<file path="src/rtl/fetch_pkg.sv">
// Shared types and constants for the instruction fetch stage.
package fetch_pkg;

  localparam int unsigned FETCH_XLEN       = 32;
  localparam int unsigned WORD_BYTES       = 4;
  localparam logic [31:0] DEFAULT_RESET_PC = 32'h0;

  typedef struct packed {
    logic [FETCH_XLEN-1:0] instr;
    logic [FETCH_XLEN-1:0] pc;
  } fetch_entry_t;

endpackage

</file>
<file path="src/rtl/fetch_fifo.sv">
// Synchronous FIFO of fetched {instr, pc} entries; flush beats push, pop is always honoured.
module fetch_fifo
  import fetch_pkg::*;
#(
  parameter  int unsigned DEPTH = 2,
  localparam int unsigned PW    = (DEPTH > 1) ? $clog2(DEPTH) : 1,
  localparam int unsigned CW    = $clog2(DEPTH + 1)
) (
  input  logic          clk,
  input  logic          reset,
  input  logic          push,
  input  logic          pop,
  input  logic          flush,
  input  fetch_entry_t  wdata,
  output logic [CW-1:0] count,
  output fetch_entry_t  head
);

  fetch_entry_t  mem_q [DEPTH];
  logic [PW-1:0] rd_q, rd_d;
  logic [PW-1:0] wr_q, wr_d;
  logic [CW-1:0] cnt_q, cnt_d;

  // Pointers wrap explicitly so non-power-of-two depths work.
  function automatic logic [PW-1:0] ptr_inc(input logic [PW-1:0] p);
    return (p == PW'(DEPTH - 1)) ? '0 : p + 1'b1;
  endfunction

  always_comb begin
    rd_d  = rd_q;
    wr_d  = wr_q;
    cnt_d = cnt_q;
    if (flush) begin
      rd_d  = '0;
      wr_d  = '0;
      cnt_d = '0;
    end else begin
      if (push) wr_d = ptr_inc(wr_q);
      if (pop)  rd_d = ptr_inc(rd_q);
      cnt_d = cnt_q + CW'(push) - CW'(pop);
    end
  end

  always_ff @(posedge clk) begin
    if (reset) begin
      rd_q  <= '0;
      wr_q  <= '0;
      cnt_q <= '0;
      for (int unsigned i = 0; i < DEPTH; i++) mem_q[i] <= '0;
    end else begin
      rd_q  <= rd_d;
      wr_q  <= wr_d;
      cnt_q <= cnt_d;
      if (push && !flush) mem_q[wr_q] <= wdata;
    end
  end

  assign count = cnt_q;
  assign head  = mem_q[rd_q];

endmodule

</file>
<file path="src/rtl/instr_fetch_unit.sv">
// Fetch stage: PC register, 1-cycle-latency imem requests, buffered words presented to decode
// via valid/ready, with branch redirect flushing buffered and in-flight words.
module instr_fetch_unit
  import fetch_pkg::*;
#(
  parameter int unsigned           DATA_WIDTH = 32,
  parameter logic [DATA_WIDTH-1:0] RESET_PC   = DEFAULT_RESET_PC,
  parameter int unsigned           BUF_DEPTH  = 2
) (
  input  logic                  clk,
  input  logic                  reset,
  input  logic                  PCSrc,
  input  logic [DATA_WIDTH-1:0] BranchTarget,
  input  logic                  dec_ready,
  output logic                  imem_req,
  output logic [DATA_WIDTH-1:0] imem_addr,
  input  logic [DATA_WIDTH-1:0] imem_rdata,
  output logic                  instr_valid,
  output logic [DATA_WIDTH-1:0] Instr,
  output logic [DATA_WIDTH-1:0] PC,
  output logic [DATA_WIDTH-1:0] PCPlus4
);

  localparam int unsigned CW = $clog2(BUF_DEPTH + 1);

  logic [DATA_WIDTH-1:0] fetch_pc_q, fetch_pc_d;
  logic [DATA_WIDTH-1:0] inflight_pc_q, inflight_pc_d;
  logic                  inflight_q, inflight_d;
  logic                  head_valid, pop, push, kill, issue;
  logic [CW-1:0]         count;
  logic [CW:0]           occupancy;
  fetch_entry_t          head, wdata;

  assign head_valid = !reset && (count != '0);
  assign pop        = head_valid && dec_ready;
  // A redirect or reset in the response cycle drops the word arriving from imem.
  assign kill       = reset || PCSrc;
  assign push       = inflight_q && !kill;
  assign occupancy  = (CW+1)'(count) + (CW+1)'(inflight_q) - (CW+1)'(pop);
  assign issue      = !kill && (occupancy < (CW+1)'(BUF_DEPTH));
  assign wdata      = '{instr: imem_rdata, pc: inflight_pc_q};

  always_comb begin
    fetch_pc_d    = fetch_pc_q;
    inflight_pc_d = inflight_pc_q;
    inflight_d    = issue;
    if (PCSrc) begin
      fetch_pc_d = BranchTarget & ~DATA_WIDTH'(WORD_BYTES - 1);
    end else if (issue) begin
      fetch_pc_d    = fetch_pc_q + DATA_WIDTH'(WORD_BYTES);
      inflight_pc_d = fetch_pc_q;
    end
  end

  always_ff @(posedge clk) begin
    if (reset) begin
      fetch_pc_q    <= RESET_PC;
      inflight_pc_q <= '0;
      inflight_q    <= 1'b0;
    end else begin
      fetch_pc_q    <= fetch_pc_d;
      inflight_pc_q <= inflight_pc_d;
      inflight_q    <= inflight_d;
    end
  end

  fetch_fifo #(
    .DEPTH(BUF_DEPTH)
  ) u_fifo (
    .clk   (clk),
    .reset (reset),
    .push  (push),
    .pop   (pop),
    .flush (PCSrc),
    .wdata (wdata),
    .count (count),
    .head  (head)
  );

  assign imem_req    = issue;
  assign imem_addr   = fetch_pc_q;
  assign instr_valid = head_valid;
  assign Instr       = head_valid ? head.instr : '0;
  assign PC          = head_valid ? head.pc : '0;
  assign PCPlus4     = head_valid ? head.pc + DATA_WIDTH'(WORD_BYTES) : '0;

endmodule

</file>
<file path="config.mk">
export PLATFORM = asap7
export DESIGN_NAME = instr_fetch_unit
export DESIGN_NICKNAME = d
export VERILOG_FILES = /design/src/rtl/fetch_pkg.sv /design/src/rtl/fetch_fifo.sv /design/src/rtl/instr_fetch_unit.sv
export SDC_FILE = /design/constraint.sdc
export NUM_CORES = 1
export LEC_CHECK = 0
export BUFFER_PORTS_ARGS = -buffer_cell BUFx2_ASAP7_75t_R
export CORE_UTILIZATION = 50
export CORNER = TC
export DETAILED_ROUTE_END_ITERATION = 12
export GPL_TIMING_DRIVEN = 0
export PLACE_DENSITY = 0.79
export SYNTH_ARGS = -nofsm -noshare
export SYNTH_HDL_FRONTEND = slang
export SYNTH_SLANG_ARGS = --single-unit
</file>
<file path="constraint.sdc">
# times in ps, capacitances in fF
create_clock -name clk -period 560 [get_ports clk]
set_input_delay 56 -clock clk [delete_from_list [all_inputs] [get_ports clk]]
set_output_delay 56 -clock clk [all_outputs]
set_load 2 [all_outputs]
</file>
==> impl_metrics.toml, run 1 <==
[run_status]
status = "completed"

[synth]
synth.top_cell.area_share_pct = 38.25
ys_types = 41
ys_warn_count = 1
syn_area_um2 = 144.9
synth.area.top_cells = "DFFHQNx1 38%, OAI21x1 7.6%, OA21x2 6.5%"
synth.ff_latch_count = 190
netlist_instances = 1135
postSynthAreaPerCell_um2 = 0.1276
yosysTopAreaCell = "DFFHQNx1"
ys_seq_area_share_pct = 38.25

[layout]
seq_area_um2 = 55.40
final_nets = 1451
synthToLayoutAreaGrowth_pct = 17.98
design_area_um2 = 170.9
fillers = 1549
multiInputGateArea_um2 = 78.08
insertedDiodeCount = 0
fin_cells = 1520
final_layout_size_suffix_gt1_share_pct = 44.77

[detailed_routing]
drt_iter0_drc = 307
post_drt_via_cell_ratio = 7.599
firstDrtPassIters = 4
drtAntennaViolNets = 0
drc_errors = 0
wirelength_um = 3476
dr_total_vias = 11550
avgRoutedWirePerCell_um = 2.287

[hold_path]
hold_depth = 3
hp-class = "in -> reg"
hold_start = "BranchTarget[3]"
holdPathEnd = "imem_addr[3]$_SDFFE_PP0P_"

[timing]
fmax_mhz = 2010
finalMaxSlewViolations = 0
setup_tns_ps = 0
finalCriticalPeriod_ps = 497.6
skew_ps = 6.601
final-hold-violation-count = 0
setup_ws_ps = 62.44
grt_setup_unrepaired = "no"
worst_slew_pin_slew_ps = 99.28
period_share_pct = 88.85
setup_viol = 0
slew_headroom_pct = 68.98

[placement]
dpl_cell_area_um2 = 162.4
pre_cts_ws_ps = 154.9
hpwl_um = 2657
port_buffers = 188
dp_cells = 1452
gp_congestion = 0.5813

[worst_setup_path]
cp_max_fo = 10
critical-path-top-delay-family = "simple AND/OR/NAND/NOR gates"
crit_required_ps = 504
critPathLaunchType = "register"
worst_setup_path_end_kind = "output port"
crit_chain = "BUFx6f, INVx3, BUFx6f, BUFx2, OA21x2, OR4x1, OR4x1, XOR2x2, AND2x2, BUFx2"
r2r_slack_ps = 221
r2r_end = "imem_addr[16]$_SDFFE_PP0P_"
crit_path_top_delay_cell = "DFFHQNx1"
arrival_ps = 442
worstReg2RegStart = "imem_addr[3]$_SDFFE_PP0P_"
cp_num_buf_inv = 5
reg2reg_depth = 7
cp_slowest_stage_delay_ps = 55
path_class = "reg -> out"

[clock_network]
clk_path_buf_depth = 2
clk_pin_slew_worst_paths_ps = 21
cts_tree = "built"
cts_made_buffers = 17
insertion_delay_ps = 87
cts_setup_buffers = 0
hold_buffers = 35
cts_resized = 0
cts_sinks = 190
root_buffer = "BUFx4"
htreeDepth = 4

[floorplanning]
die_area_um2 = 361.8
die_height_um = 19.02
floorplan.initialDensity_pct = 51.03
die_w_um = 19.02
num_io_pins = 198
num_rows = 62
fp.coreArea_um2 = 283.8

[pwr]
p_per_area_mw_per_mm2 = 5000
finalPower_w = 0.0008544
p_leak_nw = 171.4
vdd_drop_max_mv = 2.115

[global_route]
grt_pass1_vias = 10610
overflow = 0
grt_max_degree = 18
grtUsageTotal_pct = 11.48
grt_pass1_wl_um = 5381

[flow_run]
maxCapViolCount = 0
-- worst register-to-register path, stage by stage (launching register included) --
cell and delay [ps]:
DFFHQNx1 76, OR4x1 66, OR3x1 37, BUFx2 31, OR4x1 44, XNOR2x2 30, AO21x1 19, AND2x2 21
-- through the flow --
stage          utilization, %  hold WS [ps]
6_report                60.21         4.511
2_1_floorplan               -         55.96
3_5_place_dp            57.21         60.12
5_1_grt                 60.21        0.6055
4_1_cts                 60.18         1.448
3_3_place_gp            57.21         60.00
-- area by class of cell --
cell class / instances / area share, %
tie cells: 6 / 0.1536
repair buffers: 224 / 9.556
clock inverters: 12 / 1.049
plain buffers: 101 / 4.530
well taps: 124 / 2.116
multi-input cells: 762 / 45.69
clock buffers: 20 / 2.389
flip-flops and latches: 190 / 32.42
inverters: 81 / 2.099
-- cell usage after synthesis --
cell	number
AOI21x1	17
AND4x1	4
AO21x1	86
AO22x1	7
INVx2	1
OR3x2	1
XNOR2x1	2
OR3x1	86
OR5x1	6
AND3x1	17
AOI22x1	1
NOR2x1	54
OA33x2	2
OR4x1	23
NAND2x1	68
BUFx3	5
AO21x2	1
AO32x1	20
NAND3x1	1
NOR3x1	2
AO221x1	3
OAI21x1	94
AND2x2	59
AND2x4	2
AOI211x1	4
BUFx2	91
XOR2x2	12
TIELOx1	1
AO222x2	2
INVx3	1
BUFx6f	3
BUFx4f	2
OR2x2	13
DFFHQNx1	190
AND5x1	1
NAND2x2	1
NOR2x2	1
OA211x2	66
INVx1	79
XNOR2x2	14
OA21x2	92
-- kinds of logic (layout without fill, tap and decap cells) --
kind of cell | Yosys count | count (layout) | synth area share, %
DFF | 190 | 190 | 38.25
other | 1 | 6 | 0.03020
buffers and inverters | 182 | 438 | 7.821
and+or+nand+nor | 339 | 339 | 21.21
AOI/OAI and AO/OA | 395 | 395 | 29.57
xor gates and xnor gates | 28 | 28 | 3.120
-- worst max-delay path by stage --
stage,from,to,slack [ps],cells past startpoint
2_1_floorplan,register,PCPlus4[28],200,9
3_3_place_gp,register,PCPlus4[31],155,10
3_5_place_dp,register,PCPlus4[31],155,10
4_1_cts,register,PCPlus4[31],63,10
5_1_grt,register,PCPlus4[31],48,10
6_report,register,PCPlus4[31],62,10
-- sequential cells by signal, summed over array words and instances, names as in the netlist, named ones only --
| name | count |
|---|---|
| u_fifo.mem_q | 124 |
| imem_addr | 30 |
| inflight_pc_q | 30 |
| u_fifo.count | 2 |
| inflight_q | 1 |
| u_fifo.rd_q | 1 |
| u_fifo.wr_q | 1 |
-- where the power goes --
part	internal [W]	leakage, nW	total [W]	switching (W)
Clock	0.000164	7.55	0.000323	0.000159
Sequential	0.000419	42.1	0.000436	0.0000164
Combinational	0.0000471	122	0.0000954	0.0000482
-- layout by cell type (no fill, tap or decap), types with 2 or more instances in the layout --
cell type,instances
AO221x1,3
DFFHQNx1,190
AND3x1,17
AND2x4,2
AO32x1,20
AND2x2,59
OR3x1,86
NAND2x1,68
INVx3,6
BUFx2,316
AO22x1,7
OR4x1,23
AO21x1,86
AO222x2,2
BUFx4f,2
TIELOx1,6
OR2x2,13
NOR2x1,54
XNOR2x2,14
INVx5,2
AOI211x1,4
OA211x2,66
XOR2x2,12
BUFx3,5
OA33x2,2
INVx1,79
OAI21x1,94
NOR3x1,2
AOI21x1,17
CKINVDCx5p33,3
BUFx10,17
OR5x1,6
OA21x2,92
BUFx6f,3
XNOR2x1,2
AND4x1,4
-- metal layers --
layer	up-vias	wire length, µm	GRT usage (%)
M1	4433	-	-
M5	0	105	2.818
M3	744	1651	22.90
M7	-	0	0
M2	6252	1359	27.31
M4	121	360	2.901
M6	0	0	0
(Power assumes the default switching activity.)
==> inputs of run 2 (changes only) <==
- PLACE_DENSITY: 0.79 -> 0.73
==> impl_metrics.toml, run 2 (same netlist as run 1, synthesis figures left out) <==
[floorplanning]
die_height_um = 19.02
die_w_um = 19.02
floorplan.initialDensity_pct = 51.03
die_area_um2 = 361.8
fp.coreArea_um2 = 283.8
num_rows = 62
num_io_pins = 198

[worst_setup_path]
cp_num_buf_inv = 5
path_class = "reg -> out"
worstReg2RegStart = "imem_addr[3]$_SDFFE_PP0P_"
cp-endpoint = "PCPlus4[30]"
critPathLaunchType = "register"
cp_max_fo = 10
crit_path_top_delay_cell = "DFFHQNx1"
cp_slowest_stage_delay_ps = 55
r2r_end = "imem_addr[16]$_SDFFE_PP0P_"
crit_required_ps = 504
cp.depth = 10
critical-path-top-delay-family = "simple AND/OR/NAND/NOR gates"
reg2reg_depth = 7
worst_setup_path_end_kind = "output port"
r2r_slack_ps = 219
crit_chain = "BUFx6f, INVx3, BUFx6f, BUFx2, OA21x2, OR4x1, OR4x1, XOR2x2, AND2x4, BUFx2"
arrival_ps = 445

[timing]
final-hold-violation-count = 0
setup_viol = 0
setup_tns_ps = 0
skew_ps = 8.744
finalMaxSlewViolations = 0
grt_setup_unrepaired = "no"
slew_headroom_pct = 69.08
worst_slew_pin_slew_ps = 98.93
finalCriticalPeriod_ps = 500.6
period_share_pct = 89.39
fmax_mhz = 1998
whs_ps = 3.326
setup_ws_ps = 59.41

[flow_run]
maxCapViolCount = 0

[clock_network]
cts_sinks = 190
clk_path_buf_depth = 2
insertion_delay_ps = 88
htreeDepth = 4
clk_pin_slew_worst_paths_ps = 20
cts_made_buffers = 17
cts_tree = "built"
cts_setup_buffers = 0
root_buffer = "BUFx4"

[global_route]
grt_pass1_wl_um = 5310
overflow = 0
grtUsageTotal_pct = 11.39
grt_pass1_vias = 10310
grt_max_degree = 18

[pwr]
vdd_drop_max_mv = 2.572
p_leak_nw = 173.1
p_per_area_mw_per_mm2 = 5260

[placement]
gp_congestion = 0.5866
hpwl_um = 2637
port_buffers = 188
pre_cts_ws_ps = 154.8

[detailed_routing]
wirelength_um = 3473
drt_iter0_drc = 279
avgRoutedWirePerCell_um = 2.286
dr_total_vias = 11500
firstDrtPassIters = 3
drc_errors = 0
drtAntennaViolNets = 0
post_drt_via_cell_ratio = 7.569

[layout]
fillers = 1544
top_register = "u_fifo.mem_q"
final_layout_size_suffix_gt1_share_pct = 44.73
final_cell_mix = "314 x BUFx2, 190 x DFFHQNx1, 94 x OAI21x1"
layout_commonest_cell = "BUFx2"
insertedDiodeCount = 0
final_nets = 1450
synthToLayoutAreaGrowth_pct = 18.64
largest_reg_flops = 124

[hold_path]
hp-class = "in -> reg"
hold_depth = 3

[run_status]
status = "completed"
-- run 2: changes by cell type in the layout (fill, tap and decap cells not counted) --
cell / before / now
INVx8: 1 / 0
BUFx4f: 2 / 4
BUFx2: 316 / 314
CKINVDCx5p33: 3 / 2
INVx3: 6 / 3
BUFx10: 17 / 16
INVx5: 2 / 3
CKINVDCx6p67: 0 / 1
BUFx24: 1 / 4
-- run 2: area by class of cell --
class | count | area, µm² | area share (%)
plain buffers | 101 | 7.742 | 4.505
clock buffers | 23 | 5.351 | 3.114
clock inverters | 9 | 1.560 | 0.9078
inverters | 81 | 3.587 | 2.087
multi-input cells | 762 | 78.08 | 45.43
flip-flops and latches | 190 | 55.40 | 32.24
well taps | 124 | 3.616 | 2.104
tie cells | 6 | 0.2624 | 0.1527
repair buffers | 223 | 16.26 | 9.460
-- run 2: through the flow --
| step | power [W] | utilization [%] | instances | instance area (µm²) |
|---|---|---|---|---|
| 5_1_grt | 0.0009215 | 60.55 | 1519 | 171.9 |
| 3_3_place_gp | 0.0005406 | 57.21 | 1452 | 162.4 |
| 2_1_floorplan | 0.0005152 | - | 1140 | 145.1 |
| 3_5_place_dp | 0.0005413 | 57.21 | 1452 | 162.4 |
| 4_1_cts | 0.0009055 | 60.55 | 1519 | 171.9 |
| 6_report | 0.0009040 | 60.55 | 1519 | 171.9 |
-- run 2: tightest hold or removal path: cells and delay by family --
family | cells | cell delay, ps
AO/OA/AOI/OAI | 2 | 36
buffers and inverters | 1 | 15
-- run 2: worst min-delay path by stage --
stage	startpoint	to	slack [ps]
2_1_floorplan	inflight_pc_q[21]$_SDFFE_PP0P_	u_fifo.mem_q[0][21]$_SDFFCE_PN0P_	56
3_3_place_gp	inflight_pc_q[5]$_SDFFE_PP0P_	u_fifo.mem_q[0][5]$_SDFFCE_PN0P_	60
3_5_place_dp	inflight_pc_q[2]$_SDFFE_PP0P_	u_fifo.mem_q[0][2]$_SDFFCE_PN0P_	60
4_1_cts	BranchTarget[2]	imem_addr[2]$_SDFFE_PP0P_	2
5_1_grt	BranchTarget[9]	imem_addr[9]$_SDFFE_PP0P_	0.1
6_report	BranchTarget[9]	imem_addr[9]$_SDFFE_PP0P_	3
-- run 2: power by group --
group | switching [W] | internal, W
clock | 0.000161 | 0.000212
sequential | 0.0000166 | 0.000419
combinational | 0.0000480 | 0.0000470
-- run 2: repair_timing --
| action | in CTS | in global routing |
|---|---|---|
| hold buffers | 35 | 0 |
| hold endpoints to repair | 67 | 0 |
| resized for setup | 0 | 0 |
-- run 2: layer usage --
layer  routed length (µm)  vias to the layer above  global-route usage (%)  part of all wire, %
M1                      -                     4430                       -                    -
M2                   1429                     6149                   28.22                   41
M3                   1579                      809                   21.77                   45
M4                    370                      110                   2.977                   11
M5                     93                        0                   2.740                  2.7
M6                      0                        0                       0                    0
M7                      0                        -                       0                    0
==> inputs of run 3 (changes only) <==
- PLACE_DENSITY: 0.73 -> unset
- PLACE_DENSITY_LB_ADDON: unset -> 0.15
==> impl_metrics.toml, run 3 (same netlist as run 1, synthesis figures left out) <==
[detailed_routing]
firstDrtPassIters = 4
drtAntennaViolNets = 0
post_drt_via_cell_ratio = 7.450
wirelength_um = 3454
dr_total_vias = 11310
drc_errors = 0
drt_iter0_drc = 275
avgRoutedWirePerCell_um = 2.275

[flow_run]
maxCapViolCount = 0

[timing]
grt_setup_unrepaired = "no"
whs_ps = 2.867
finalMaxSlewViolations = 0
slew_headroom_pct = 69.87
fmax_mhz = 1991
skew_ps = 6.398
finalCriticalPeriod_ps = 502.3
setup_viol = 0
worst_slew_pin_slew_ps = 96.43
final-hold-violation-count = 0
setup_ws_ps = 57.74
period_share_pct = 89.69
setup_tns_ps = 0

[worst_setup_path]
crit_path_top_delay_cell = "DFFHQNx1"
worst_setup_path_end_kind = "output port"
crit_chain = "BUFx6f, INVx3, BUFx6f, BUFx2, OA21x2, OR4x1, OR4x1, XOR2x2, AND2x4, BUFx2"
critPathLaunchType = "register"
cp_max_fo = 10
crit_required_ps = 504
critical-path-top-delay-family = "simple AND/OR/NAND/NOR gates"
arrival_ps = 446
path_class = "reg -> out"
cp_num_buf_inv = 5
r2r_slack_ps = 226
cp_slowest_stage_delay_ps = 56

[run_status]
status = "completed"

[clock_network]
cts_made_buffers = 17
htreeDepth = 4
cts_tree = "built"
cts_sinks = 190
clk_pin_slew_worst_paths_ps = 19
clk_path_buf_depth = 2
root_buffer = "BUFx4"
insertion_delay_ps = 88
cts_resized = 0
cts_setup_buffers = 0

[floorplanning]
num_io_pins = 198
num_rows = 62
die_w_um = 19.02
fp.coreArea_um2 = 283.8
floorplan.initialDensity_pct = 51.03
die_height_um = 19.02
die_area_um2 = 361.8

[layout]
final_nets = 1450
final_cell_mix = "314 x BUFx2, 190 x DFFHQNx1, 94 x OAI21x1"
top_register = "u_fifo.mem_q"
final_layout_size_suffix_gt1_share_pct = 44.69
fin_cells = 1518
layout_commonest_cell = "BUFx2"
synthToLayoutAreaGrowth_pct = 18.47
insertedDiodeCount = 0
largest_reg_flops = 124

[hold_path]
hp-class = "in -> reg"

[global_route]
grt_max_degree = 19
grtUsageTotal_pct = 11.41
grt_pass1_wl_um = 5335
overflow = 0
grt_pass1_vias = 10360

[pwr]
vdd_drop_max_mv = 2.163
finalPower_w = 0.0008676
p_leak_nw = 171.7
p_per_area_mw_per_mm2 = 5056

[placement]
port_buffers = 188
dp_cells = 1452
gp_congestion = 0.5744
pre_cts_ws_ps = 152.5
hpwl_um = 2611
-- run 3: changes by cell type in the layout (fill, tap and decap cells not counted), sizes merged --
cell     change
BUF          -3
CKINVDC      +3
INV          -1
-- run 3: area by class of cell --
type | count | area [µm²]
Clock buffer | 20 | 4.126
Buffer | 101 | 7.742
Multi-Input combinational cell | 762 | 78.08
Fill cell | 1623 | 112.2
Sequential cell | 190 | 55.40
Inverter | 81 | 3.587
Tap cell | 124 | 3.616
Tie cell | 6 | 0.2624
Clock inverter | 11 | 2.537
Timing Repair Buffer | 223 | 16.26
-- run 3: timing repair --
item / in CTS / in global routing
hold endpoints to repair: 67 / 0
hold buffers: 35 / 0
endpoints found under the setup margin: 0 / 0
-- run 3: power breakdown --
group	leakage [nW]	switching, W	total, W	internal, W
clock	7.91	0.000169	0.000337	0.000168
combinational	122	0.0000478	0.0000950	0.0000470
sequential	42.1	0.0000163	0.000435	0.000419
total	172	0.000233	0.000868	0.000634
-- run 3: worst paths after layout --
path,start,cells after the start,to
setup / recovery,register,10,PCPlus4[30]
hold / removal,BranchTarget[2],4,imem_addr[2]$_SDFFE_PP0P_
setup reg to reg,imem_addr[2]$_SDFFE_PP0P_,6,imem_addr[29]$_SDFFE_PP0P_
hold reg to reg,inflight_pc_q[23]$_SDFFE_PP0P_,1,u_fifo.mem_q[1][23]$_SDFFCE_PN0P_
-- run 3: worst min-delay path, cell delays in order --
cell and delay [ps]:
BUFx2 15, NAND2x1 8, OA21x2 17, NOR2x1 8
-- run 3: routing by layer --
metal  up-vias  wire length [µm]  GRT usage [%]
M6           0                 0              0
M1        4430                 -              -
M7           -                 0              0
M4         105               383          3.279
M5           0                77          2.266
M2        6032              1433          28.54
M3         742              1560          21.68
-- run 3: through the flow --
stage / utilization (%) / area [µm²]
2_1_floorplan: - / 145.1
3_3_place_gp: 57.21 / 162.4
3_5_place_dp: 57.21 / 162.4
4_1_cts: 60.46 / 171.6
5_1_grt: 60.46 / 171.6
6_report: 60.46 / 171.6
